[config.mk]
export PLATFORM = asap7
export DESIGN_NAME = reg_wb_scheduler
export DESIGN_NICKNAME = d
export VERILOG_FILES = /design/src/rtl/reg_wb_pkg.sv /design/src/rtl/md_result_fifo.sv /design/src/rtl/reg_wb_scheduler.sv
export SDC_FILE = /design/constraint.sdc
export NUM_CORES = 1
export LEC_CHECK = 0
export ABC_AREA = 1
export BUFFER_PORTS_ARGS = -buffer_cell BUFx2_ASAP7_75t_R
export CORE_ASPECT_RATIO = 1.4
export CORE_MARGIN = 2
export CORE_UTILIZATION = 65
export CORNER = TC
export CTS_BUF_LIST = BUFx4_ASAP7_75t_R BUFx8_ASAP7_75t_R
export CTS_CLUSTER_DIAMETER = 15
export DETAILED_ROUTE_END_ITERATION = 6
export GPL_TIMING_DRIVEN = 0
export PLACE_DENSITY = 0.86
export SYNTH_ARGS = -nofsm -noshare
export SYNTH_HDL_FRONTEND = slang
export SYNTH_HIERARCHICAL = 1
export SYNTH_MINIMUM_KEEP_SIZE = 0
export SYNTH_SLANG_ARGS = --single-unit
[constraint.sdc]
# times in ps, capacitances in fF
create_clock -name CLK -period 600 [get_ports CLK]
set_input_delay 30 -clock CLK [delete_from_list [all_inputs] [get_ports CLK]]
set_output_delay 30 -clock CLK [all_outputs]
set_load 0.5 [all_outputs]
[src/rtl/reg_wb_pkg.sv]
`default_nettype none
// ============================================================================
//  Module      : reg_wb_pkg
//  Description : Shared widths, register-file constants and the MUL/DIV
//                result FIFO entry type for the register writeback scheduler.
//  Revision    : 1.0 - initial release
// ============================================================================
package reg_wb_pkg;

    localparam int AW       = 5;
    localparam int DW       = 32;
    localparam int NUM_REGS = 32;

    // Architectural zero register; writes to it are discarded.
    localparam logic [AW-1:0] c_x0 = '0;

    // One buffered MUL/DIV result waiting for the write port.
    typedef struct packed {
        logic [AW-1:0] addr;
        logic [DW-1:0] data;
    } md_entry_t;

endpackage
`default_nettype wire

[src/rtl/md_result_fifo.sv]
`default_nettype none
// ============================================================================
//  Module      : md_result_fifo
//  Description : Small circular FIFO with a valid/ready push side and a
//                pop/empty read side. Head data is presented combinationally.
//                DEPTH must be a power of two and at least 2 so the pointers
//                wrap naturally.
//  Revision    : 1.0 - initial release
// ============================================================================
module md_result_fifo #(
    parameter int DEPTH = 2,
    parameter int W     = 37
) (
    input  logic         CLK,
    input  logic         RESET,
    input  logic         PUSH_VALID,
    input  logic [W-1:0] PUSH_DATA,
    output logic         PUSH_READY,
    input  logic         POP,
    output logic [W-1:0] POP_DATA,
    output logic         EMPTY
);

    localparam int c_ptr_w = $clog2(DEPTH);
    localparam int c_cnt_w = c_ptr_w + 1;
    localparam logic [c_cnt_w-1:0] c_full = c_cnt_w'(DEPTH);

    logic [W-1:0]       r_mem [DEPTH];
    logic [c_ptr_w-1:0] r_wr_ptr;
    logic [c_ptr_w-1:0] r_rd_ptr;
    logic [c_cnt_w-1:0] r_count;

    logic w_push;
    logic w_pop;

    assign PUSH_READY = (r_count != c_full);
    assign EMPTY      = (r_count == '0);
    assign POP_DATA   = r_mem[r_rd_ptr];
    assign w_push     = PUSH_VALID & PUSH_READY;
    assign w_pop      = POP & ~EMPTY;

    // Storage array: written on an accepted push, no reset needed.
    always_ff @(posedge CLK) begin
        if (w_push) begin
            r_mem[r_wr_ptr] <= PUSH_DATA;
        end
    end

    // Pointer and occupancy tracking; push+pop together leaves count unchanged.
    always_ff @(posedge CLK or negedge RESET) begin
        if (!RESET) begin
            r_wr_ptr <= '0;
            r_rd_ptr <= '0;
            r_count  <= '0;
        end else begin
            if (w_push) begin
                r_wr_ptr <= r_wr_ptr + 1'b1;
            end
            if (w_pop) begin
                r_rd_ptr <= r_rd_ptr + 1'b1;
            end
            case ({w_push, w_pop})
                2'b10:   r_count <= r_count + 1'b1;
                2'b01:   r_count <= r_count - 1'b1;
                default: r_count <= r_count;
            endcase
        end
    end

endmodule
`default_nettype wire

[src/rtl/reg_wb_scheduler.sv]
`default_nettype none
// ============================================================================
//  Module      : reg_wb_scheduler
//  Description : Arbitrates the single register-file write port between the
//                in-order pipeline writeback (always wins) and buffered
//                out-of-order MUL/DIV results. Tracks registers with pending
//                MUL/DIV results and raises a combinational decode stall.
//                Optional macro REG_WB_PERF_CNT_EN adds STALL_CNT and
//                CONFLICT_CNT performance counters.
//  Revision    : 1.0 - initial release
// ============================================================================
module reg_wb_scheduler
    import reg_wb_pkg::*;
#(
    parameter int DEPTH = 2,
    parameter int AW    = reg_wb_pkg::AW,
    parameter int DW    = reg_wb_pkg::DW
) (
    input  logic          CLK,
    input  logic          RESET,
    input  logic          PIPE_WE,
    input  logic [AW-1:0] PIPE_ADDR,
    input  logic [DW-1:0] PIPE_DATA,
    input  logic          MD_VALID,
    input  logic [AW-1:0] MD_ADDR,
    input  logic [DW-1:0] MD_DATA,
    output logic          MD_READY,
    input  logic          ISSUE_MD,
    input  logic [AW-1:0] ISSUE_RD,
    input  logic [AW-1:0] DEC_RS1,
    input  logic [AW-1:0] DEC_RS2,
    input  logic [AW-1:0] DEC_RD,
    input  logic          DEC_USE_RS2,
    output logic          STALL,
    output logic          WRITE,
    output logic [AW-1:0] ADDRW,
    output logic [DW-1:0] IN
`ifdef REG_WB_PERF_CNT_EN
    ,
    output logic [31:0]   STALL_CNT,
    output logic [31:0]   CONFLICT_CNT
`endif
);

    md_entry_t w_push_entry;
    md_entry_t w_head_entry;
    logic      w_fifo_empty;
    logic      w_fifo_push;
    logic      w_pipe_wr;
    logic      w_pop;
    logic      r_wb_is_md;

    logic [NUM_REGS-1:0] r_busy;
    logic [NUM_REGS-1:0] w_set;
    logic [NUM_REGS-1:0] w_clr;
    logic [NUM_REGS-1:0] w_busy_nxt;

    // Results destined for x0 are handshaken but never stored.
    assign w_push_entry.addr = MD_ADDR;
    assign w_push_entry.data = MD_DATA;
    assign w_fifo_push       = MD_VALID & (MD_ADDR != c_x0);

    // Pipe writes to x0 do not claim the port, letting the FIFO drain.
    assign w_pipe_wr = PIPE_WE & (PIPE_ADDR != c_x0);
    assign w_pop     = ~w_fifo_empty & ~w_pipe_wr;

    md_result_fifo #(
        .DEPTH (DEPTH),
        .W     ($bits(md_entry_t))
    ) u_md_fifo (
        .CLK        (CLK),
        .RESET      (RESET),
        .PUSH_VALID (w_fifo_push),
        .PUSH_DATA  (w_push_entry),
        .PUSH_READY (MD_READY),
        .POP        (w_pop),
        .POP_DATA   (w_head_entry),
        .EMPTY      (w_fifo_empty)
    );

    // Write-port arbiter: pipe first, then FIFO head, else hold address/data.
    always_ff @(posedge CLK or negedge RESET) begin
        if (!RESET) begin
            WRITE      <= 1'b0;
            ADDRW      <= '0;
            IN         <= '0;
            r_wb_is_md <= 1'b0;
        end else if (w_pipe_wr) begin
            WRITE      <= 1'b1;
            ADDRW      <= PIPE_ADDR;
            IN         <= PIPE_DATA;
            r_wb_is_md <= 1'b0;
        end else if (!w_fifo_empty) begin
            WRITE      <= 1'b1;
            ADDRW      <= w_head_entry.addr;
            IN         <= w_head_entry.data;
            r_wb_is_md <= 1'b1;
        end else begin
            WRITE      <= 1'b0;
            r_wb_is_md <= 1'b0;
        end
    end

    // Scoreboard next state: clear on MUL/DIV commit, set on issue (set wins).
    always_comb begin
        w_set = '0;
        w_clr = '0;
        for (int i = 0; i < NUM_REGS; i++) begin
            w_set[i] = ISSUE_MD & (ISSUE_RD == AW'(i));
            w_clr[i] = WRITE & r_wb_is_md & (ADDRW == AW'(i));
        end
        w_busy_nxt    = (r_busy & ~w_clr) | w_set;
        w_busy_nxt[0] = 1'b0;
    end

    // Scoreboard state, discarded on reset.
    always_ff @(posedge CLK or negedge RESET) begin
        if (!RESET) begin
            r_busy <= '0;
        end else begin
            r_busy <= w_busy_nxt;
        end
    end

    // x0 never reads as busy, so x0 operands cannot stall.
    assign STALL = r_busy[DEC_RS1]
                 | (DEC_USE_RS2 & r_busy[DEC_RS2])
                 | r_busy[DEC_RD];

`ifdef REG_WB_PERF_CNT_EN
    // Free-running event counters, wrapping at 2^32.
    always_ff @(posedge CLK or negedge RESET) begin
        if (!RESET) begin
            STALL_CNT    <= '0;
            CONFLICT_CNT <= '0;
        end else begin
            if (STALL) begin
                STALL_CNT <= STALL_CNT + 32'd1;
            end
            if (PIPE_WE && !w_fifo_empty) begin
                CONFLICT_CNT <= CONFLICT_CNT + 32'd1;
            end
        end
    end
`else
    // Performance counters not built.
`endif

endmodule
`default_nettype wire
[Word-level counts from Yosys, hierarchy flattened]
Memory sizes are Yosys's and may differ from the RTL's.
Index checks and enable logic that the tools add are counted.
Storage, ports and cells
  memories: 1
  output and inout port bits: 40
  flip-flop bits (word level): 74
  word-level logic and storage cells: 182
  bits in writable memories: 74
  bits of input ports: 100
Operators by class
  reductions and logical operators: 6
  bitwise gates (word level): 78
  $add $sub $neg: 4
  order comparisons: 3
  multiplexer cells: 16
  eq/ne operators: 66
Memories
  u_md_fifo.r_mem: depth 2, bits a word 37, read ports 1, clocked after memory_dff 0, wr ports 1, line md_result_fifo.sv:28  | logic [W-1:0] r_mem [DEPTH];
Operators by type and width (count)
  5-bit == test (second input constant): 32
  5-bit by 4-bit == test with 1-bit output (second input constant): 16
  1-bit AND: 71
  32-bit 2-to-1 mux: 2
  5-bit by 3-bit == test with 1-bit output (second input constant): 8
  32-bit AND: 1
  32-bit NOT: 1
  32-bit bitwise OR: 1
  5-bit by 2-bit == test with 1-bit output (second input constant): 4
  5-bit by 6-bit less-than comparator with 1-bit output (second input constant): 3
  1-bit binary-select mux with 5-bit select: 3
  5-bit by 1-bit == test with 1-bit output (second input constant): 2
  5-bit logical NOT: 2
  5-bit 2-to-1 mux: 2
  5-bit nonzero test: 2
  1-bit 2-to-1 mux: 8
  2-bit inequality test (second input constant): 2
  2-bit one-hot mux with 2 select lines: 1
  1-bit adder (second input constant): 2
  2-bit by 1-bit adder with 2-bit output (second input constant): 1
  2-bit by 1-bit == test with 1-bit output (second input constant): 1
  2-bit == test (second input constant): 1
  2-bit logical NOT: 1
  1-bit NOT: 2
  3 further kinds: 4

[Longest topological paths before layout]
Gate-level depths: netlist (run 1).
  depth after elaboration: 7
  mapped depth: 11
  gate-level depth less buffers: 9

[Modules after synthesis]
Netlist (run 1), hierarchy kept.
By module, submodules not included
  reg_wb_scheduler: times used 1, area an instance 75.000 µm², seq. area each 26.536 µm², cells each 589
  md_result_fifo: times used 1, area an instance 68.861 µm², seq. area each 23.095 µm², cells each 511

[Worst setup path before layout (run 1)]
No wires, ideal clock.
  path type: input -> register
  start point: in PIPE_ADDR[0]
  end point: reg u_md_fifo.r_rd_ptr
  buffers on the path: 2
  library setup time: 18.9 ps
  data arrival time: 257.3 ps
  path slack: 323.8 ps
  data required time: 581.1 ps
  stages on the path: 9
  cells stage by stage: OR5x1 -> BUFx6f -> NAND2x2 -> NAND2x2 -> INVx4 -> BUFx6f -> INVx1 -> AO21x1 -> XOR2x2
On the way
  cells in the longest elaborated chain, start to end: 5
Ends and longest elaborated chain
  from (decl): line reg_wb_scheduler.sv:22  | input logic [AW-1:0] PIPE_ADDR,
  5-bit nonzero test: line reg_wb_scheduler.sv:64  | assign w_pipe_wr = PIPE_WE & (PIPE_ADDR != c_x0);
  1-bit AND: line reg_wb_scheduler.sv:64
  1-bit NOT: line reg_wb_scheduler.sv:65  | assign w_pop = ~w_fifo_empty & ~w_pipe_wr;
  1-bit AND: line reg_wb_scheduler.sv:65
  net w_pop: line reg_wb_scheduler.sv:50  | logic w_pop;
  1-bit AND: line md_result_fifo.sv:40  | assign w_pop = POP & ~EMPTY;
  to (signal assigned): line md_result_fifo.sv:60  | r_rd_ptr <= r_rd_ptr + 1'b1;
  to (decl): line md_result_fifo.sv:30  | logic [c_ptr_w-1:0] r_rd_ptr;
The timed path passes the listed nets, and every way through them passes these cells.
A chain may end at the register's enable or synchronous reset.

[Worst setup path in the final report (run 1)]
  start point: reg r_busy[31]
  end point: out STALL
On the way
  cells in the longest elaborated chain, start to end: 5
  elaborated cells between the ends (all ways): 9
  classes of those cells: mux: 6; bitwise: 3
Ends and longest elaborated chain
  from (decl): line reg_wb_scheduler.sv:53  | logic [NUM_REGS-1:0] r_busy;
  from (signal assigned): line reg_wb_scheduler.sv:121  | r_busy <= w_busy_nxt;
  1-bit binary-select mux with 5-bit select: line reg_wb_scheduler.sv:127  | | (DEC_USE_RS2 & r_busy[DEC_RS2])
  1-bit 2-to-1 mux (implied by the code): line reg_wb_scheduler.sv:127
  1-bit AND: line reg_wb_scheduler.sv:127
  1-bit bitwise OR: line reg_wb_scheduler.sv:127
  1-bit bitwise OR *: line reg_wb_scheduler.sv:128  | | r_busy[DEC_RD];
  to (decl): line reg_wb_scheduler.sv:34  | output logic STALL,
Every way passes the cells marked *; elsewhere a longest branch is shown, timed or not. The select of a mux whose other input is x is not followed.

==> reports/metrics.cfg, run 1 <==
[grt]
grt_overflow_total = 0
grt_pass1_vias = 10600
grt_pass1_wl_um = 5590
grt_max_degree = 31
grt_use_total = 0.122

[yosys]
yosysUniqueCellTypes = 30
avgSynthCellArea_um2 = 0.131
ys_seq_area_frac = 0.345
ys.flop_type = DFFHQNx1
async_flop_share = 0.500
syn_area_um2 = 144
synth_seq_cells = 148
synth_cells = 1100
yosysWarnings = 33

[cts]
clk_latency_ps = 80
root_buffer = BUFx4
cts_made_buffers = 17
post-cts-setup-buffers = 0
postCtsResizedCells = 0
htreeDepth = 4
clkTransAtPathRegs_ps = 17
cts.path.max_buffers = 2
clock_sinks = 148
cts_tree = done

[drt]
wl_per_cell_um = 2.24
wl_m4_um = 303
vias = 11200
drc = 0
dr.pass1.iters = 4
drtIter0Drc = 169
wl_m2_um = 1040
wirelength_um = 3630
viasPerCell = 6.94
wl_m3_um = 2050
detail-route-antenna-nets = 0

[cells_and_area]
ff_latch_area_um2 = 49.6
drive_gt1_frac = 0.325
antenna_cells = 0
nets = 1579
mostFrequentLayoutCells = BUFx2, OAI21x1, INVx1
mostFrequentLayoutCell = BUFx2
final_area_um2 = 177
nFillCells = 915
stdcell_count = 1620
multiInputGateArea_um2 = 79.1
areaGrowthSynthToFinish_pct = 22.9

[timing]
hold_violations = 0
finalSetupViolations = 0
rsz0062_at_grt = no
maxSlewHeadroom = 0.721
worst_slack_ps = 248
tightest_slew_ps = 89.4
period_minus_slack_ps = 352
post-route-period-util = 0.587
slew_violations = 0
fmax_mhz = 2840
fin_setup_tns_ps = 0
finClkSkew_ps = 5.14

[worst_setup_path]
worstPathCellList = AND2x2, AOI211x1, NOR2x1, NOR2x1, OAI21x1, NAND2x1, NOR2x1, NAND2x1, BUFx2
crit_fanout = 4
slowest_stage = DFFASRHQNx1
critPathMaxStageDelay_ps = 87
arrival_ps = 322
crit_type = flip-flop to primary output
critical-path-top-delay-family = simple AND/OR/NAND/NOR gates
crit_buf_inv = 1
cpMostUsedCell = NOR2x1
start_kind = flip-flop
required_ps = 570
end_kind = primary output

[min_path]
hold_path_class = input port to flip-flop

[placement]
gp_congestion = 0.608
dp_hpwl_um = 2600
port_buffers = 132
place_inst = 1434
placed_area_um2 = 161
post-place-ws_ps = 286

[power_and_ir_drop]
p_leak_nw = 127
power_density_nw_per_um2 = 10100
ir_drop_mv = 3.20

[floorplan]
core_area_um2 = 216
pin_count = 140
dieArea_um2 = 358
row_count = 64
die_y_um = 21.6
die_w_um = 16.6
start_util = 0.667

[run]
drv_cap = 0

[run_status]
status = completed

==> per-layer routing <==
metal,GRT usage,share of wire,up-vias
M3,0.295,0.57,747
M1,-,-,4258
M6,0,0,0
M5,0.0486,0.062,0
M2,0.213,0.29,6073
M4,0.0310,0.084,169
M7,0,0,-
==> layout make-up <==
cell class	instances	share of cell area
tap	128	0.0211
sequential	148	0.281
timing repair buffer	288	0.122
inverter	164	0.0419
clock inverter	9	0.00338
multi-input combinational	709	0.447
buffer	77	0.0435
clock buffer	23	0.0224
tie	74	0.0183
==> worst reg2reg max path, stage by stage, from the launching register on <==
cell	delay (ps)
DFFASRHQNx1	79
AND2x2	42
INVx1	18
NAND2x2	16
INVx4	19
BUFx6f	28
INVx1	22
AO21x1	28
XOR2x2	34
==> cell families after synthesis <==
group	count (synthesis)	share of synthesized area
simple gates	358	0.277
compound gates	348	0.269
flops	148	0.345
buf+inv	241	0.105
xor+xnor	3	0.00334
other cells	2	0.000608
==> through the flow <==
stage          hold slack (ps)  power (mW)  utilization
3_5_place_dp              47.2        1.52        0.747
4_1_cts                 0.0211        1.77        0.819
3_3_place_gp              56.2        1.50        0.744
6_report                  2.27        1.79        0.820
5_1_grt                  0.137        1.84        0.820
2_1_floorplan             8.84        1.36            -
==> report_power, final <==
group          leakage (nW)  internal [mW]  switching, mW
sequential             30.5          0.513          0.107
combinational          91.0          0.363          0.567
clock                  5.96          0.130          0.109
total                   127           1.01          0.783
==> sequential cells by signal, indices dropped and copies added (netlist names) <==
register / count
u_md_fifo/r_count: 2
IN: 32
ADDRW: 5
u_md_fifo/r_mem: 74
r_busy: 31
u_md_fifo/r_wr_ptr: 1
r_wb_is_md: 1
WRITE: 1
u_md_fifo/r_rd_ptr: 1
==> final timing paths <==
path	start	endpoint	slack, ps	cells after the start
hold reg to reg	IN[30]	IN[30]	56	1
hold / removal	PIPE_DATA[2]	IN[2]	2	5
max in group asynchronous	RESET	WRITE	520	6
setup reg to reg	u_md_fifo/r_count[1]	u_md_fifo/r_rd_ptr	296	8
setup / recovery	r_busy[31]	STALL	248	9
min in group asynchronous	RESET	IN[6]	19	5
==> synth_stat cells, types with 2 or more instances <==
cell type	n	area share
OA21x2	2	0.0014
OAI21x1	192	0.16
INVx1	157	0.048
DFFASRHQNx1	74	0.19
AND2x2	23	0.014
NAND2x2	52	0.053
DFFHQNx1	74	0.15
OR4x1	5	0.0035
BUFx12f	3	0.0055
BUFx4f	4	0.0032
BUFx2	39	0.020
TIEHIx1	2	0.00061
NAND3x1	74	0.082
AOI211x1	4	0.0049
BUFx6f	15	0.015
OR3x1	12	0.0073
XOR2x2	3	0.0033
NAND2x1	56	0.034
INVx2	4	0.0016
NOR2x1	82	0.050
OAI22x1	3	0.0030
AND3x1	52	0.032
BUFx3	16	0.0097
AOI21x1	71	0.058
AO21x1	76	0.046
==> timing repair <==
action | in CTS | in global routing
hold buffers | 152 | 2
endpoints found under the setup margin | 0 | 0
hold endpoints to repair | 158 | 2
Power figures use the tool's default switching activity.
==> run 2: changes to the inputs <==
- CORE_UTILIZATION: 65 -> 60
- PLACE_DENSITY: 0.86 -> 0.81
- clock period: 600 -> 335 ps (I/O delays scaled with it)
==> run 2 against run 1 <==
Compared with the run above: critical path depth rose by 1; sequential share of layout area is 0.67 points lower; worst hold slack improved by 1.6 ps; first-iteration DRC count is 1.2% lower; utilization down 5.1 points; via count is 0.83% lower; routed wire length fell by 2.8%; cell area up 2.5%; final cell count increased by 4.0%; largest cell class unchanged; highest routed layer is now M7.
==> reports/metrics.cfg, run 2 (synthesis results as in run 1) <==
[cells_and_area]
drive_gt1_frac = 0.352
largest_reg_flops = 74
nets = 1637
nFillCells = 1108
stdcell_count = 1684
areaGrowthSynthToFinish_pct = 25.9
mostFrequentLayoutCells = BUFx2, OAI21x1, INVx1
ff_latch_area_um2 = 49.6
top_register = u_md_fifo/r_mem
multiInputGateArea_um2 = 79.1
reg_top3 = u_md_fifo/r_mem: 74 flops, IN: 32 flops, r_busy: 31 flops
antenna_cells = 0
fin_util = 0.769
mostFrequentLayoutCell = BUFx2

[timing]
maxSlewHeadroom = 0.744
post-route-period-util = 0.993
fin_setup_tns_ps = 0
finalSetupViolations = 0
hold_violations = 0
finClkSkew_ps = 5.09
slew_violations = 0
fin_hold_ws_ps = 3.83
rsz0062_at_grt = yes
fmax_mhz = 3010
tightest_slew_ps = 82.0
period_minus_slack_ps = 333

[worst_setup_path]
required_ps = 318
r2r_start = u_md_fifo/r_count[1]
end_kind = primary output
crit_type = flip-flop to primary output
critPathMaxStageDelay_ps = 71
startpoint = r_busy[6]
critical-path-top-delay-family = simple AND/OR/NAND/NOR gates
cpMostUsedCell = NAND2x1
arrival_ps = 316
crit_fanout = 3
crit_buf_inv = 2
ff2ff_path_depth = 8
worstPathCellList = INVx1, NAND2x1, AOI21x1, NAND2x1, AOI21x1, NAND2x1, OAI21x1, NOR2x1, NAND2x1, BUFx3
rrSetupSlack_ps = 31
slowest_stage = DFFASRHQNx1
start_kind = flip-flop
r2r_end = u_md_fifo/r_rd_ptr

[floorplan]
start_util = 0.611
dieArea_um2 = 381
core_area_um2 = 235
pin_count = 140
row_count = 67
die_y_um = 22.3
die_w_um = 17.1

[power_and_ir_drop]
p_leak_nw = 133
ir_drop_mv = 5.62
share_comb_of_total_power = 0.529
pwr-share-clk = 0.127
p_seq_frac = 0.344
p_int_mw = 1.82
switching_power_mw = 1.40
power_density_nw_per_um2 = 17700
p_sw_frac = 0.435

[placement]
gp_congestion = 0.610
place_inst = 1440
port_buffers = 132
dp_hpwl_um = 2620

[min_path]
min_path_cells = 5
hold_path_class = input port to flip-flop
hp-start = MD_DATA[17]
hold_end = u_md_fifo/r_mem[1][17]

[drt]
dr.pass1.iters = 4
wl_per_cell_um = 2.09
wirelength_um = 3520
drtIter0Drc = 167
vias = 11200
detail-route-antenna-nets = 0
drc = 0
viasPerCell = 6.62

[cts]
root_buffer = BUFx4
clkTransAtPathRegs_ps = 18
clk_latency_ps = 78
clock_sinks = 148
htreeDepth = 4
cts_tree = done
cts_made_buffers = 17
cts.path.max_buffers = 2

[grt]
grt_max_degree = 31
grt_use_total = 0.114
grt_overflow_total = 0
grt_pass1_vias = 10800
grt_pass1_wl_um = 5570

[run_status]
status = completed

[run]
drv_cap = 0

-- run 2: cell types whose count changed in the layout (fill, tap and decap cells not counted) --
cell / delta
BUFx2: +49
BUFx3: +9
BUFx8: -3
INVx1: -3
INVx2: +3
BUFx4: +2
INVx4: +1
-- run 2: layer usage --
layer | routed length, um | up-vias | part of all wire | global-route usage
M7 | 1 | - | 0.00028 | 0
M6 | 0 | 2 | 0 | 0
M5 | 178 | 2 | 0.051 | 0.0413
M4 | 281 | 136 | 0.080 | 0.0247
M3 | 2020 | 659 | 0.57 | 0.267
M2 | 1040 | 5981 | 0.30 | 0.211
M1 | - | 4374 | - | -
-- run 2: layout make-up --
| class | count | share of cell area |
|---|---|---|
| well taps | 134 | 0.0216 |
| repair buffers | 346 | 0.143 |
| clock inverters | 10 | 0.00378 |
| tie cells | 74 | 0.0179 |
| clock buffers | 22 | 0.0200 |
| multi-input cells | 709 | 0.436 |
| inverters | 164 | 0.0411 |
| flip-flops and latches | 148 | 0.274 |
| plain buffers | 77 | 0.0424 |
-- run 2: power groups by stage --
stage               logic (mW)  clock network, mW  registers [mW]
detailed placement        1.60                  0            1.12
global route              1.78              0.426            1.11
finish                    1.70              0.409            1.10
CTS                       1.67              0.409            1.10
floorplan                 1.36                  0            1.08
global placement          1.58                  0            1.12
-- run 2: metrics by stage --
step	power [mW]	setup WS (ps)	cell area [um^2]
detailed placement	2.72	34.5	161
global route	3.32	-7.73	181
CTS	3.18	0.694	180
finish	3.21	2.25	181
global placement	2.70	36.2	161
floorplan	2.44	60.1	147
-- run 2: how the worst max path moves through the flow --
stage / slack (ps) / endpoint / cells after the start
6_report: 2 / STALL / 10
5_1_grt: -8 / STALL / 9
4_1_cts: 0.7 / STALL / 9
3_5_place_dp: 35 / u_md_fifo/r_rd_ptr / 10
3_3_place_gp: 36 / u_md_fifo/r_rd_ptr / 10
2_1_floorplan: 60 / u_md_fifo/r_rd_ptr / 8
-- run 2: tightest hold or removal path, cell delays in order --
cell	delay, ps
BUFx2	15
BUFx2	17
BUFx2	20
NAND3x1	19
NAND2x2	9
-- run 2: timing repair --
item,4_1_cts,5_1_grt
hold endpoints to repair,215,11
setup buffers,5,3
setup endpoints to repair,1,1
hold buffers,194,10
gates cloned,0,0
resized for setup,0,4
pin swaps,0,5
==> run 3: changes to the inputs <==
- CELL_PAD_IN_SITES_DETAIL_PLACEMENT: unset -> 0
- CELL_PAD_IN_SITES_GLOBAL_PLACEMENT: unset -> 1
- CORE_UTILIZATION: 60 -> 43
- PLACE_DENSITY: 0.81 -> 0.77
- clock period: 335 -> 303 ps (I/O delays scaled with it)
==> run 3 against run 2 <==
Compared with the run above: first-iteration DRC count down 15%; final cell count decreased by 1.1%; flip-flop and latch count stayed put; clock power rose by 11%; total power is 9.6% higher; highest routed layer is now M5; global-route usage is 2.8 points lower; clock skew is 0.27 ps lower; cell area down 1.3%; via count fell by 5.5%; sequential power increased by 8%; routed wire length decreased by 1.4%.
==> reports/metrics.cfg, run 3 (synthesis results as in run 1) <==
[run_status]
status = completed

[cells_and_area]
largest_reg_flops = 74
reg_top3 = u_md_fifo/r_mem: 74 flops, IN: 32 flops, r_busy: 31 flops
mostFrequentLayoutCell = BUFx2
mostFrequentLayoutCells = BUFx2, OAI21x1, INVx1
final_area_um2 = 179
antenna_cells = 0
ff_latch_area_um2 = 49.6
nFillCells = 1814
stdcell_count = 1665
multiInputGateArea_um2 = 79.1
drive_gt1_frac = 0.334
areaGrowthSynthToFinish_pct = 24.3
fin_util = 0.545
top_register = u_md_fifo/r_mem
nets = 1594

[cts]
cts_made_buffers = 17
cts.path.max_buffers = 2
clk_latency_ps = 65
clkTransAtPathRegs_ps = 17
htreeDepth = 4
root_buffer = BUFx8
cts_tree = done
clock_sinks = 148

[drt]
dr.pass1.iters = 4
vias = 10500
wirelength_um = 3470
drtIter0Drc = 142
wl_per_cell_um = 2.09
viasPerCell = 6.33
drc = 0
detail-route-antenna-nets = 0

[placement]
placed_area_um2 = 162
place_inst = 1464
gp_congestion = 0.545
dp_hpwl_um = 2780
port_buffers = 132
post-place-ws_ps = -3.98

[grt]
grt_use_total = 0.0858
grt_pass1_vias = 10300
grt_max_degree = 30
grt_overflow_total = 0
grt_pass1_wl_um = 5450

[timing]
worst_slack_ps = 1.61
finalSetupViolations = 0
maxSlewHeadroom = 0.723
fmax_mhz = 3320
hold_violations = 0
fin_hold_ws_ps = 3.21
rsz0062_at_grt = yes
period_minus_slack_ps = 301
slew_violations = 0
post-route-period-util = 0.995
tightest_slew_ps = 88.8
fin_setup_tns_ps = 0
finClkSkew_ps = 4.83

[worst_setup_path]
slowest_stage = DFFASRHQNx1
required_ps = 288
critical-path-top-delay-family = flip-flops
end_kind = primary output
crit_buf_inv = 2
start_kind = flip-flop
worstPathCellList = INVx2, AOI21x1, OAI21x1, NAND2x1, AOI21x1, NAND2x1, OAI21x1, NOR2x1, NAND2x1, BUFx3
critPathMaxStageDelay_ps = 71
crit_type = flip-flop to primary output
cpMostUsedCell = NAND2x1
arrival_ps = 286
crit_fanout = 3

[power_and_ir_drop]
ir_drop_mv = 5.37
power_density_nw_per_um2 = 19700
p_leak_nw = 129
power_mw = 3.52

[floorplan]
dieArea_um2 = 499
row_count = 79
pin_count = 140
die_w_um = 19.5
start_util = 0.438
die_y_um = 25.6
core_area_um2 = 328

[min_path]
hold_path_class = input port to flip-flop

[run]
drv_cap = 0

run 3: report_power, final:
group          leakage, nW  internal [mW]  switching, mW
sequential            30.5           1.02          0.176
combinational         93.2          0.754           1.12
clock                 5.54          0.247          0.209
run 3: final timing paths:
check	startpoint	to	slack, ps	depth (start not counted)
worst max-delay path	r_busy[5]	STALL	2	10
worst min-delay path	PIPE_DATA[1]	IN[1]	3	5
worst max register to register	u_md_fifo/r_count[0]	u_md_fifo/r_rd_ptr	16	8
worst min register to register	IN[8]	IN[8]	56	1
max in group asynchronous	RESET	u_md_fifo/r_count[0]	229	6
min in group asynchronous	RESET	IN[11]	17	5
run 3: cell type report:
cell class / instances / share of cell area
Clock buffer: 25 / 0.0216
Inverter: 164 / 0.0417
Tap cell: 158 / 0.0258
Clock inverter: 7 / 0.00245
Sequential cell: 148 / 0.278
Timing Repair Buffer: 304 / 0.128
Multi-Input combinational cell: 709 / 0.442
Buffer: 76 / 0.0422
Tie cell: 74 / 0.0181
run 3: metal layers:
layer / GRT usage / part of all wire / up-vias / wire (um)
M1: - / - / 4288 / -
M2: 0.163 / 0.35 / 5786 / 1210
M3: 0.201 / 0.55 / 384 / 1920
M4: 0.0265 / 0.065 / 84 / 226
M5: 0.0213 / 0.032 / 0 / 110
M6: 0 / 0 / 0 / 0
M7: 0 / 0 / - / 0
run 3: repair_timing:
item	4_1_cts	5_1_grt
setup buffers	11	9
hold buffers	150	0
setup endpoints to repair	1	2
endpoints found under the hold margin	155	0
resized for setup	4	0
run 3: tightest hold or removal path, cell delays in order:
cell and delay, ps:
BUFx2 16, BUFx2 18, AND3x1 16, AOI21x1 9
OAI21x1 7
